--- src/rtl/tq_row_gather_32.sv ---
// Gathers 1, 2 or 4 eight-sample input beats into one 32-sample residual row for
// the 32-point butterfly, tracking the row index within the current transform block.
module tq_row_gather_32 #(
  parameter int DATA_W = 16
) (
  input  logic                   clk,
  input  logic                   rst_n,
  input  logic                   in_valid,
  output logic                   in_ready,
  input  logic [1:0]             in_size,
  input  logic [8*DATA_W-1:0]    in_data,
  output logic                   out_valid,
  input  logic                   out_ready,
  output logic [32*DATA_W-1:0]   out_data,
  output logic [1:0]             out_size,
  output logic                   out_bfly_en,
  output logic [4:0]             out_row,
  output logic                   out_last
);

  typedef enum logic [1:0] {IDLE, FILL, FULL} state_t;

  state_t                state;
  logic [1:0]            cnt;
  logic                  acc;
  logic                  hs;
  logic                  first;
  logic                  done;
  logic [1:0]            bidx;
  logic [1:0]            size_n;
  logic [4:0]            row_n;
  logic [32*DATA_W-1:0]  data_n;

  function automatic logic [1:0] last_beat(input logic [1:0] sz);
    case (sz)
      2'd3:    last_beat = 2'd3;
      2'd2:    last_beat = 2'd1;
      default: last_beat = 2'd0;
    endcase
  endfunction

  function automatic logic [4:0] last_row(input logic [1:0] sz);
    case (sz)
      2'd0:    last_row = 5'd3;
      2'd1:    last_row = 5'd7;
      2'd2:    last_row = 5'd15;
      default: last_row = 5'd31;
    endcase
  endfunction

  assign out_valid = (state == FULL);
  assign in_ready  = (state != FULL) || out_ready;
  assign hs        = out_valid && out_ready;
  assign acc       = in_valid && in_ready;
  // Any accepted beat outside FILL opens a new row, including one overlapping a retire.
  assign first     = acc && (state != FILL);
  assign size_n    = first ? in_size : out_size;
  assign bidx      = first ? 2'd0 : cnt;
  assign done      = (bidx == last_beat(size_n));

  always_comb begin
    data_n = first ? '0 : out_data;
    for (int k = 0; k < 8; k++) begin
      if (size_n != 2'd0 || k < 4)
        data_n[(int'(bidx) * 8 + k) * DATA_W +: DATA_W] = in_data[k * DATA_W +: DATA_W];
    end
  end

  always_comb begin
    row_n = out_row;
    if (hs)
      row_n = (out_row == last_row(out_size)) ? 5'd0 : out_row + 5'd1;
    if (first && (in_size != out_size))
      row_n = 5'd0;
  end

  always_ff @(posedge clk or negedge rst_n) begin
    if (!rst_n) begin
      state       <= IDLE;
      cnt         <= 2'd0;
      out_data    <= '0;
      out_size    <= 2'd0;
      out_row     <= 5'd0;
      out_last    <= 1'b0;
      out_bfly_en <= 1'b0;
    end else begin
      if (acc) begin
        out_data <= data_n;
        out_size <= size_n;
        cnt      <= done ? 2'd0 : 2'(bidx + 2'd1);
        state    <= done ? FULL : FILL;
      end else if (hs) begin
        state <= IDLE;
      end
      out_row     <= row_n;
      out_last    <= (row_n == last_row(size_n));
      out_bfly_en <= (size_n == 2'd3);
    end
  end

endmodule

--- config.mk ---
export PLATFORM = asap7
export DESIGN_NAME = tq_row_gather_32
export DESIGN_NICKNAME = d
export VERILOG_FILES = /design/src/rtl/tq_row_gather_32.sv
export SDC_FILE = /design/constraint.sdc
export NUM_CORES = 1
export LEC_CHECK = 0
export BUFFER_PORTS_ARGS = -buffer_cell BUFx2_ASAP7_75t_R
export CELL_PAD_IN_SITES_DETAIL_PLACEMENT = 1
export CELL_PAD_IN_SITES_GLOBAL_PLACEMENT = 1
export CORE_MARGIN = 2
export CORE_UTILIZATION = 35
export CORNER = BC
export CTS_CLUSTER_SIZE = 16
export DETAILED_ROUTE_END_ITERATION = 10
export PLACE_DENSITY = 0.68
export SLEW_MARGIN = 5
export SYNTH_ARGS = -nofsm -noshare
export SYNTH_HDL_FRONTEND = slang
export SYNTH_SLANG_ARGS = --single-unit
--- constraint.sdc ---
# times in ps, capacitances in fF
create_clock -name clk -period 260 [get_ports clk]
set_input_delay 13 -clock clk [delete_from_list [all_inputs] [get_ports clk]]
set_output_delay 13 -clock clk [all_outputs]
set_load 2 [all_outputs]
==> flow_metrics.env, run 1 <==
export IMPL_drive_gt1_share_pct=41.4
export IMPL_postLayoutSetupSlackWorst_ps=-12.3
export IMPL_die_y_um=34.4
export IMPL_worst_pin_slew_ps=204
export IMPL_dieArea_um2=1180
export IMPL_reg2reg_slack_ps=-12
export IMPL_cts_tree="built"
export IMPL_core_area_um2=918
export IMPL_synth_common_cells="INVx1 (530), DFFASRHQNx1 (525), AO21x1 (263)"
export IMPL_min_path_type="in2async"
export IMPL_seqCellArea_um2=199
export IMPL_ir_drop_uv=7810
export IMPL_violations="setup timing"
export IMPL_crit_chain="BUFx3, AO31x2, BUFx6f, OR2x6, BUFx12f, BUFx24, AND3x1, AO21x1"
export IMPL_required_ps=315
export IMPL_clkTransAtPathRegs_ps=11
export IMPL_path_class="reg2reg"
export IMPL_postLayoutCellArea_um2=463
export IMPL_rsz0062_at_grt="true"
export IMPL_cap_violations=0
export IMPL_rr_startpoint="state[0]"
export IMPL_rr_endpoint="out_data[274]"
export IMPL_final_cells=4165
export IMPL_rr_worst_depth=8
export IMPL_dr_pass1_iters=4
export IMPL_routed_wl_um=12800
export IMPL_grt_usage_pct=12.2
export IMPL_cts_root_buf="BUFx8"
export IMPL_max_stage_delay_ps=48
export IMPL_worst_setup_path_start_kind="register"
export IMPL_outcome="complete, but fails checks"
export IMPL_dpl_instance_area_um2=399
export IMPL_setup_viol=48
export IMPL_synth_most_common_cell="INVx1"
export IMPL_gp_congestion=0.593
export IMPL_cp_top_family="buffers and inverters"
export IMPL_vias=29800
export IMPL_ys_seq_elements=525
export IMPL_drtIter0Drc=774
export IMPL_maxClockFrequency_ghz=3.67
export IMPL_cp_end_kind="register"
export IMPL_fin_nets=4016
export IMPL_clock_latency_ps=72
export IMPL_grt_max_degree=81
export IMPL_placed_cells=3476
export IMPL_synth_ff_type="DFFASRHQNx1"
export IMPL_p_leak_nw=225
export IMPL_synth_top_cell_area_share_pct=61.5
export IMPL_async_reset_ff_share_pct=100
export IMPL_cts_buffers=38
export IMPL_portBuffers=656
export IMPL_synth_area_per_cell_um2=0.155
export IMPL_cp_slowest_cell="DFFASRHQNx1"
export IMPL_io_pins=657
export IMPL_area_growth_pct=43.1
export IMPL_power_density_nw_per_um2=28700
export IMPL_clock_skew_final_ps=6.48
export IMPL_initial_core_util_pct=35.3
export IMPL_synth_distinct_cells=37
export IMPL_crit_fanout=80
export IMPL_multi_input_area_um2=88.3
export IMPL_grt_overflow=0
export IMPL_htree_levels=2
export IMPL_period_share_pct=105
export IMPL_hold_viol_final=0
export IMPL_ys_warn_count=1
export IMPL_synth_largest_area_cell="DFFASRHQNx1"
export IMPL_hpwl_um=8500
export IMPL_ys_seq_area_share_pct=61.5
export IMPL_synthTopCellsByArea="DFFASRHQNx1 (61%), INVx1 (7.2%), AO21x1 (7.1%)"
export IMPL_drc=0
export IMPL_n_antenna_cell=0
export IMPL_period_needed_ps=272
export IMPL_holdWs_ps=0.951
export IMPL_n_fill_cell=6359
export IMPL_drtAntennaViolNets=0
export IMPL_fp_row_count=112
export IMPL_viasPerCell=7.16
export IMPL_clock_path_buffers=3
export IMPL_avgRoutedWirePerCell_um=3.06
export IMPL_crit_buf_inv=4
export IMPL_maxSlewHeadroom_pct=36.4
export IMPL_cts_sinks=525
export IMPL_worst_endpoint_arrival_ps=327
export IMPL_die_x_um=34.4
export IMPL_grt_pass1_vias=27400
export IMPL_synth_area_um2=324
export IMPL_grt_pass1_wl_um=18000
export IMPL_slew_viol_final=0
export IMPL_synthCells=2095
-- repair_timing --
item / in CTS / in global routing
gates resized for setup: 4 / 59
cloned: 0 / 7
hold endpoints to repair: 789 / 0
hold buffers: 609 / 0
endpoints found under the setup margin: 226 / 322
pin swaps: 1 / 76
setup buffers: 3 / 29
-- stage by stage --
| step | power, W | setup TNS, ps | utilization, % | setup slack, ps |
|---|---|---|---|---|
| 2_1_floorplan | 0.00829 | -32.4 | - | -0.717 |
| 5_1_grt | 0.0137 | -217 | 50.5 | -7.71 |
| 3_3_place_gp | 0.0103 | -646 | 43.5 | -14.0 |
| 3_5_place_dp | 0.0104 | -1017 | 43.5 | -17.7 |
| 6_report | 0.0133 | -251 | 50.5 | -12.3 |
| 4_1_cts | 0.0131 | 0 | 49.7 | 0.0305 |
-- layer usage --
layer | up-vias | track usage [%] | routed length, µm
M1 | 9901 | - | -
M2 | 16700 | 24.5 | 3960
M3 | 2524 | 25.6 | 6230
M4 | 610 | 4.73 | 1630
M5 | 18 | 5.12 | 927
M6 | 14 | 0 | 3
M7 | - | 0.0560 | 12
-- kinds of logic (layout without fill, tap and decap cells) --
kind of cell              after synthesis  count (layout)  share of synthesized area (%)
AOI/OAI and AO/OA                     562             562                           18.3
xor gates and xnor gates                7               7                          0.347
buffers and inverters                 695            1960                           11.5
DFF                                   525             525                           61.5
other                                   1             525                         0.0135
and+or+nand+nor                       305             305                           8.36
-- tightest hold or removal path: stages --
cell,delay [ps]
BUFx2,10
BUFx2,12
BUFx8,18
BUFx6f,28
-- worst max path at each step --
stage	end	slack, ps	startpoint	cells after the start
after CTS	out_data[476]	0.03	state[0]	8
after global routing	out_data[362]	-8	state[0]	9
after global placement	out_data[81]	-14	state[0]	7
after detailed placement	out_data[88]	-18	state[0]	7
after floorplan	out_data[100]	-0.7	state[1]	9
final	out_data[274]	-12	state[0]	8
-- state kept, by name (all words and copies together) (netlist names) --
name         cells
cnt              2
out_row          5
out_data       512
out_last         1
out_bfly_en      1
out_size         2
state            2
-- final cells by class --
type,instances,area share (%)
Clock buffer,41,2.60
Clock inverter,1,0.0315
Inverter,534,5.07
Multi-Input combinational cell,874,19.1
Sequential cell,525,43.0
Tap cell,281,1.77
Tie cell,525,4.96
Timing Repair Buffer,1384,23.5
-- power by group --
group | switching [W] | internal [W]
clock network | 0.00110 | 0.00131
logic | 0.00361 | 0.00292
registers | 0.000440 | 0.00392
total | 0.00515 | 0.00815
-- cells in the final DEF (no fill, tap or decap), types with 2 or more instances in the layout --
| cell | Yosys | routed |
|---|---|---|
| NOR2x2 | 0 | 4 |
| XOR2x2 | 3 | 3 |
| OR4x1 | 5 | 2 |
| AND5x1 | 2 | 2 |
| DFFASRHQNx1 | 525 | 525 |
| AO222x2 | 2 | 2 |
| AND2x4 | 1 | 2 |
| OR4x2 | 0 | 3 |
| BUFx4f | 1 | 8 |
| AND2x2 | 11 | 9 |
| NOR2x1 | 66 | 62 |
| BUFx6f | 25 | 32 |
| OAI21x1 | 32 | 32 |
| INVx1 | 530 | 529 |
| AO32x1 | 122 | 122 |
| AO32x2 | 106 | 106 |
| NAND2x1 | 7 | 7 |
| BUFx12f | 0 | 10 |
| OR3x1 | 5 | 5 |
| OR5x1 | 2 | 2 |
| BUFx3 | 4 | 58 |
| OA21x2 | 31 | 31 |
| AND4x2 | 1 | 2 |
| BUFx8 | 0 | 7 |
| BUFx10 | 0 | 2 |
| BUFx2 | 131 | 1264 |
| AND3x1 | 199 | 198 |
| OR2x6 | 0 | 2 |
| INVx3 | 2 | 3 |
| BUFx4 | 0 | 2 |
| INVx2 | 2 | 2 |
| XNOR2x2 | 4 | 4 |
| TIEHIx1 | 1 | 525 |
| BUFx24 | 0 | 4 |
| BUFx16f | 0 | 37 |
| AO21x1 | 263 | 262 |
No activity file was read; power rests on OpenSTA's default activity.
==> run 2, diff against run 1 <==
- ABC_AREA: default -> 1
- CORE_ASPECT_RATIO: default -> 0.7
- PLACE_DENSITY: 0.68 -> 0.67
==> flow_metrics.env, run 2 <==
export IMPL_synth_top_cell_area_share_pct=56.7
export IMPL_synth_area_um2=351
export IMPL_min_from="in_data[57]"
export IMPL_synth_largest_area_cell="DFFASRHQNx1"
export IMPL_rsz0062_at_grt="true"
export IMPL_ys_seq_area_share_pct=56.7
export IMPL_ir_drop_uv=13200
export IMPL_cp_startpoint="state[0]"
export IMPL_p_leak_nw=242
export IMPL_synthTopCellsByArea="DFFASRHQNx1 (57%), OAI21x1 (13%), INVx1 (7.5%)"
export IMPL_clock_path_buffers=3
export IMPL_async_reset_ff_share_pct=100
export IMPL_mostFrequentLayoutCell="BUFx2"
export IMPL_portBuffers=656
export IMPL_synth_area_per_cell_um2=0.151
export IMPL_rr_worst_depth=14
export IMPL_min_to="out_data[441]"
export IMPL_power_density_nw_per_um2=29200
export IMPL_clkTransAtPathRegs_ps=13
export IMPL_drtAntennaViolNets=0
export IMPL_clock_skew_final_ps=7.73
export IMPL_finalPower_w=0.0144
export IMPL_drive_gt1_share_pct=39.1
export IMPL_regMostFlops="out_data"
export IMPL_core_area_um2=990
export IMPL_path_class="reg2reg"
export IMPL_cts_root_buf="BUFx8"
export IMPL_synth_common_cells="INVx1 (599), DFFASRHQNx1 (525), OAI21x1 (395)"
export IMPL_viasPerCell=6.82
export IMPL_gp_congestion=0.567
export IMPL_fp_row_count=97
export IMPL_seqCellArea_um2=199
export IMPL_top_regs="out_data: 512 flops, out_row: 5 flops"
export IMPL_synth_ff_type="DFFASRHQNx1"
export IMPL_min_path_type="in2reg"
export IMPL_period_share_pct=104
export IMPL_final_cell_mix="BUFx2 (1105), INVx1 (598), DFFASRHQNx1 (525), TIEHIx1 (525), OAI21x1 (395)"
export IMPL_cp_end_kind="register"
export IMPL_maxClockFrequency_ghz=3.69
export IMPL_cts_buffers=38
export IMPL_grt_pass1_vias=25700
export IMPL_rr_endpoint="out_data[119]"
export IMPL_grt_max_degree=77
export IMPL_grt_overflow=0
export IMPL_die_x_um=41.9
export IMPL_synth_simple_gate_area_share_pct=11.6
export IMPL_whs_path_depth=6
export IMPL_required_ps=322
export IMPL_outcome="complete, but fails checks"
export IMPL_postLayoutSetupSlackWorst_ps=-11.0
export IMPL_worst_endpoint_arrival_ps=333
export IMPL_dr_pass1_iters=4
export IMPL_setup_viol=195
export IMPL_synth_distinct_cells=27
export IMPL_cap_violations=0
export IMPL_die_y_um=30.5
export IMPL_dieArea_um2=1280
export IMPL_vias=29100
export IMPL_grt_busiest_layer="M2"
export IMPL_n_fill_cell=6772
export IMPL_cts_sinks=525
export IMPL_grt_pass1_wl_um=17300
export IMPL_use_m2_pct=23.0
export IMPL_synthAdderAreaFrac_pct=0
export IMPL_n_antenna_cell=0
export IMPL_grtUsagem4_pct=4.68
export IMPL_crit_fanout=8
export IMPL_initial_core_util_pct=35.5
export IMPL_maxSlewHeadroom_pct=42.3
export IMPL_htree_levels=2
export IMPL_violations="setup timing"
export IMPL_clock_latency_ps=73
export IMPL_ys_warn_count=1
export IMPL_hold_viol_final=0
export IMPL_io_pins=657
export IMPL_m3_usage_pct=22.9
export IMPL_synth_most_common_cell="INVx1"
export IMPL_synthCells=2333
export IMPL_cts_tree="built"
export IMPL_fin_nets=4148
export IMPL_reg2reg_slack_ps=-11
export IMPL_routed_wl_um=12500
export IMPL_area_growth_pct=40.0
export IMPL_hpwl_um=8700
export IMPL_multi_input_area_um2=118
export IMPL_drc=0
export IMPL_rr_startpoint="state[0]"
export IMPL_finalSetupTns_ps=-777
export IMPL_avgRoutedWirePerCell_um=2.93
export IMPL_worst_setup_path_start_kind="register"
export IMPL_drtIter0Drc=613
export IMPL_ys_seq_elements=525
export IMPL_grt_usage_pct=11.0
export IMPL_largest_reg_flops=512
export IMPL_synth_compound_area_share_pct=20.3
export IMPL_yosys_area_share_xor_xnor_pct=0.365
export IMPL_synth_comb_area_leader="compound AO/OA/AOI/OAI gates"
export IMPL_period_needed_ps=271
export IMPL_slew_viol_final=0
export IMPL_worst_pin_slew_ps=185
## run 2: cell families after synthesis
family                 after synthesis
buffers and inverters              752
AO/OA/AOI/OAI                      604
flip-flops                         525
AND/OR/NAND/NOR                    443
XOR/XNOR                             8
other                                1
## run 2: how the worst max path moves through the flow
stage	to	slack, ps
6_report	out_data[119]	-11
5_1_grt	out_data[124]	-20
4_1_cts	out_data[266]	0.1
3_5_place_dp	out_data[27]	-0.8
3_3_place_gp	out_data[30]	-1
2_1_floorplan	out_data[324]	2
## run 2: per-layer routing
metal | routed length (µm) | up-vias | share of wire [%]
M7 | 0 | - | 0
M6 | 0 | 0 | 0
M5 | 679 | 4 | 5.4
M4 | 1430 | 568 | 11
M3 | 6170 | 1951 | 49
M2 | 4220 | 16500 | 34
M1 | - | 10000 | -
## run 2: area by class of cell
type / count / area share (%)
clock buffer: 43 / 2.58
inverter: 603 / 5.39
multi-input combinational: 1056 / 24.1
sequential: 525 / 40.5
tap: 243 / 1.44
tie: 525 / 4.67
timing repair buffer: 1265 / 21.4
## run 2: per-stage QoR
step	instances	hold WS [ps]	utilization [%]	worst slack (ps)	area [µm²]
2_1_floorplan	2857	-3.90	-	1.83	374
3_3_place_gp	3697	22.2	43.2	-1.43	428
3_5_place_dp	3697	22.3	43.2	-0.767	428
4_1_cts	4193	0.100	47.9	0.117	474
5_1_grt	4260	1.04	49.7	-20.0	492
6_report	4260	4.80	49.7	-11.0	492
## run 2: what timing repair did
item                       CTS  global route
setup endpoints to repair  102           474
cloned                       0            25
hold endpoints to repair   878             4
pin swaps                    2            35
gates resized for setup      1           220
setup buffers                4            43
hold buffers               449             1
## run 2: power breakdown
group / internal (W) / switching (W)
Combinational: 0.00301 / 0.00415
Sequential: 0.00406 / 0.000659
Clock: 0.00137 / 0.00111
## run 2: worst max-delay path, stage by stage, from the launching register on
cell and delay, ps:
DFFASRHQNx1 50, INVx2 15, NOR2x2 12, AOI21x1 14, BUFx6f 15, BUFx6f 13
NAND3x2 9, NAND2x2 13, BUFx6f 15, AOI211x1 16, BUFx6f 23, BUFx6f 19
BUFx12f 14, NAND2x1 10, OAI21x1 10
==> run 3, diff against run 2 <==
- CTS_CLUSTER_DIAMETER: default -> 10
- GPL_TIMING_DRIVEN: default -> 0
- SLEW_MARGIN: 5 -> 20
==> flow_metrics.env, run 3 (same netlist as run 2, synthesis figures left out) <==
export IMPL_outcome="complete, but fails checks"
export IMPL_violations="setup timing"
export IMPL_grt_pass1_wl_um=17300
export IMPL_largest_reg_flops=512
export IMPL_fin_nets=4208
export IMPL_drive_gt1_share_pct=38.4
export IMPL_clock_path_buffers=3
export IMPL_setup_viol=36
export IMPL_initial_core_util_pct=35.5
export IMPL_drtAntennaViolNets=0
export IMPL_grt_usage_pct=11.1
export IMPL_regMostFlops="out_data"
export IMPL_reg2reg_slack_ps=-0.7
export IMPL_min_path_type="in2reg"
export IMPL_dieArea_um2=1280
export IMPL_slew_viol_final=0
export IMPL_path_depth=9
export IMPL_dr_pass1_iters=4
export IMPL_vias=28800
export IMPL_max_stage_delay_ps=38
export IMPL_period_needed_ps=267
export IMPL_maxSlewHeadroom_pct=18.9
export IMPL_rsz0062_at_grt="true"
export IMPL_ir_drop_uv=11600
export IMPL_portBuffers=656
export IMPL_worst_endpoint_arrival_ps=359
export IMPL_cts_root_buf="BUFx8"
export IMPL_utilization_pct=49.7
export IMPL_placed_cells=3762
export IMPL_die_x_um=41.9
export IMPL_cp_common_cell="BUFx2"
export IMPL_io_pins=657
export IMPL_p_leak_nw=238
export IMPL_finalPower_w=0.0141
export IMPL_required_ps=352
export IMPL_core_area_um2=990
export IMPL_place_ws_ps=-40.8
export IMPL_final_cell_mix="BUFx2 (1160), INVx1 (599), DFFASRHQNx1 (525), TIEHIx1 (525), OAI21x1 (395)"
export IMPL_area_growth_pct=40.0
export IMPL_cp_top_family="buffers and inverters"
export IMPL_grt_overflow=0
export IMPL_clock_skew_final_ps=7.68
export IMPL_postLayoutSetupSlackWorst_ps=-6.71
export IMPL_holdWs_ps=5.77
export IMPL_avgRoutedWirePerCell_um=2.84
export IMPL_final_cells=4323
export IMPL_crit_fanout=96
export IMPL_cts_sinks=525
export IMPL_maxClockFrequency_ghz=3.75
export IMPL_gp_congestion=0.577
export IMPL_routed_wl_um=12300
export IMPL_grt_pass1_vias=26500
export IMPL_viasPerCell=6.66
export IMPL_grt_max_degree=96
export IMPL_mostFrequentLayoutCell="BUFx2"
export IMPL_drc=0
export IMPL_cap_violations=0
export IMPL_path_class="in2async"
export IMPL_crit_buf_inv=9
export IMPL_rr_worst_depth=12
export IMPL_clkTransAtPathRegs_ps=13
export IMPL_top_regs="out_data: 512 flops, out_row: 5 flops"
export IMPL_cts_tree="built"
export IMPL_power_density_nw_per_um2=28700
export IMPL_clock_latency_ps=74
export IMPL_cp_slowest_cell="BUFx16f"
export IMPL_n_antenna_cell=0
export IMPL_htree_levels=2
export IMPL_cts_buffers=39
export IMPL_worst_setup_path_start_kind="input pin"
export IMPL_worst_pin_slew_ps=259
export IMPL_period_share_pct=103
export IMPL_die_y_um=30.5
export IMPL_drtIter0Drc=669
export IMPL_whs_path_depth=6
export IMPL_hpwl_um=8900
export IMPL_hold_viol_final=0
export IMPL_cp_end_kind="asynchronous set/reset pin"
export IMPL_crit_chain="BUFx2, BUFx2, BUFx2, BUFx8, BUFx2, BUFx2, BUFx16f, BUFx16f, BUFx16f"
export IMPL_fp_row_count=97
-- run 3: changes by cell type in the layout (fill, tap and decap cells not counted), sizes merged --
cell  previous run  this run
INV            603       606
AND2           136       135
BUF           1308      1369
-- run 3: final timing paths --
path	start	to
max	rst_n	out_data[408]
min	in_data[35]	out_data[419]
max reg2reg	state[1]	out_data[117]
min reg2reg	out_data[331]	out_data[331]
max in group clk	state[1]	out_data[117]
min in group asynchronous	rst_n	out_data[488]
-- run 3: metrics by stage --
| step | TNS (ps) | instance area, µm² |
|---|---|---|
| after floorplan | 0 | 374 |
| after CTS | -16.1 | 483 |
| after global routing | -981 | 492 |
| after global placement | -240615 | 429 |
| after detailed placement | -12361 | 431 |
| final | -110 | 492 |
-- run 3: layout make-up --
class / count / area (µm²)
Fill cell: 6905 / 498
Tap cell: 243 / 7.09
Sequential cell: 525 / 199
Tie cell: 525 / 23.0
Inverter: 603 / 26.5
Timing Repair Buffer: 1178 / 90.9
Buffer: 147 / 17.5
Clock inverter: 3 / 0.248
Multi-Input combinational cell: 1055 / 115
Clock buffer: 44 / 12.8
-- run 3: tightest hold or removal path, cell delays in order --
cell and delay, ps:
BUFx2 11, BUFx2 12, BUFx2 12, BUFx2 12, AND2x2 16, AO22x1 16
-- run 3: report_power, final --
group          leakage, nW  switching (W)  internal (W)
Clock                 13.0        0.00113       0.00139
Sequential            55.2       0.000626       0.00406
Combinational          169        0.00404       0.00286
-- run 3: layer usage --
layer | vias to the layer above | GRT usage, % | wire length, µm
M2 | 16200 | 22.9 | 4260
M6 | 0 | 0 | 0
M5 | 0 | 3.56 | 753
M4 | 563 | 4.42 | 1260
M3 | 1866 | 23.2 | 6010
M1 | 10100 | - | -
M7 | - | 0 | 0
-- run 3: timing repair --
item,CTS,global route
gates resized for setup,125,91
setup endpoints to repair,500,550
pin swaps,10,15
hold buffers,451,0
setup buffers,20,29
hold endpoints to repair,635,0
gates cloned,3,13
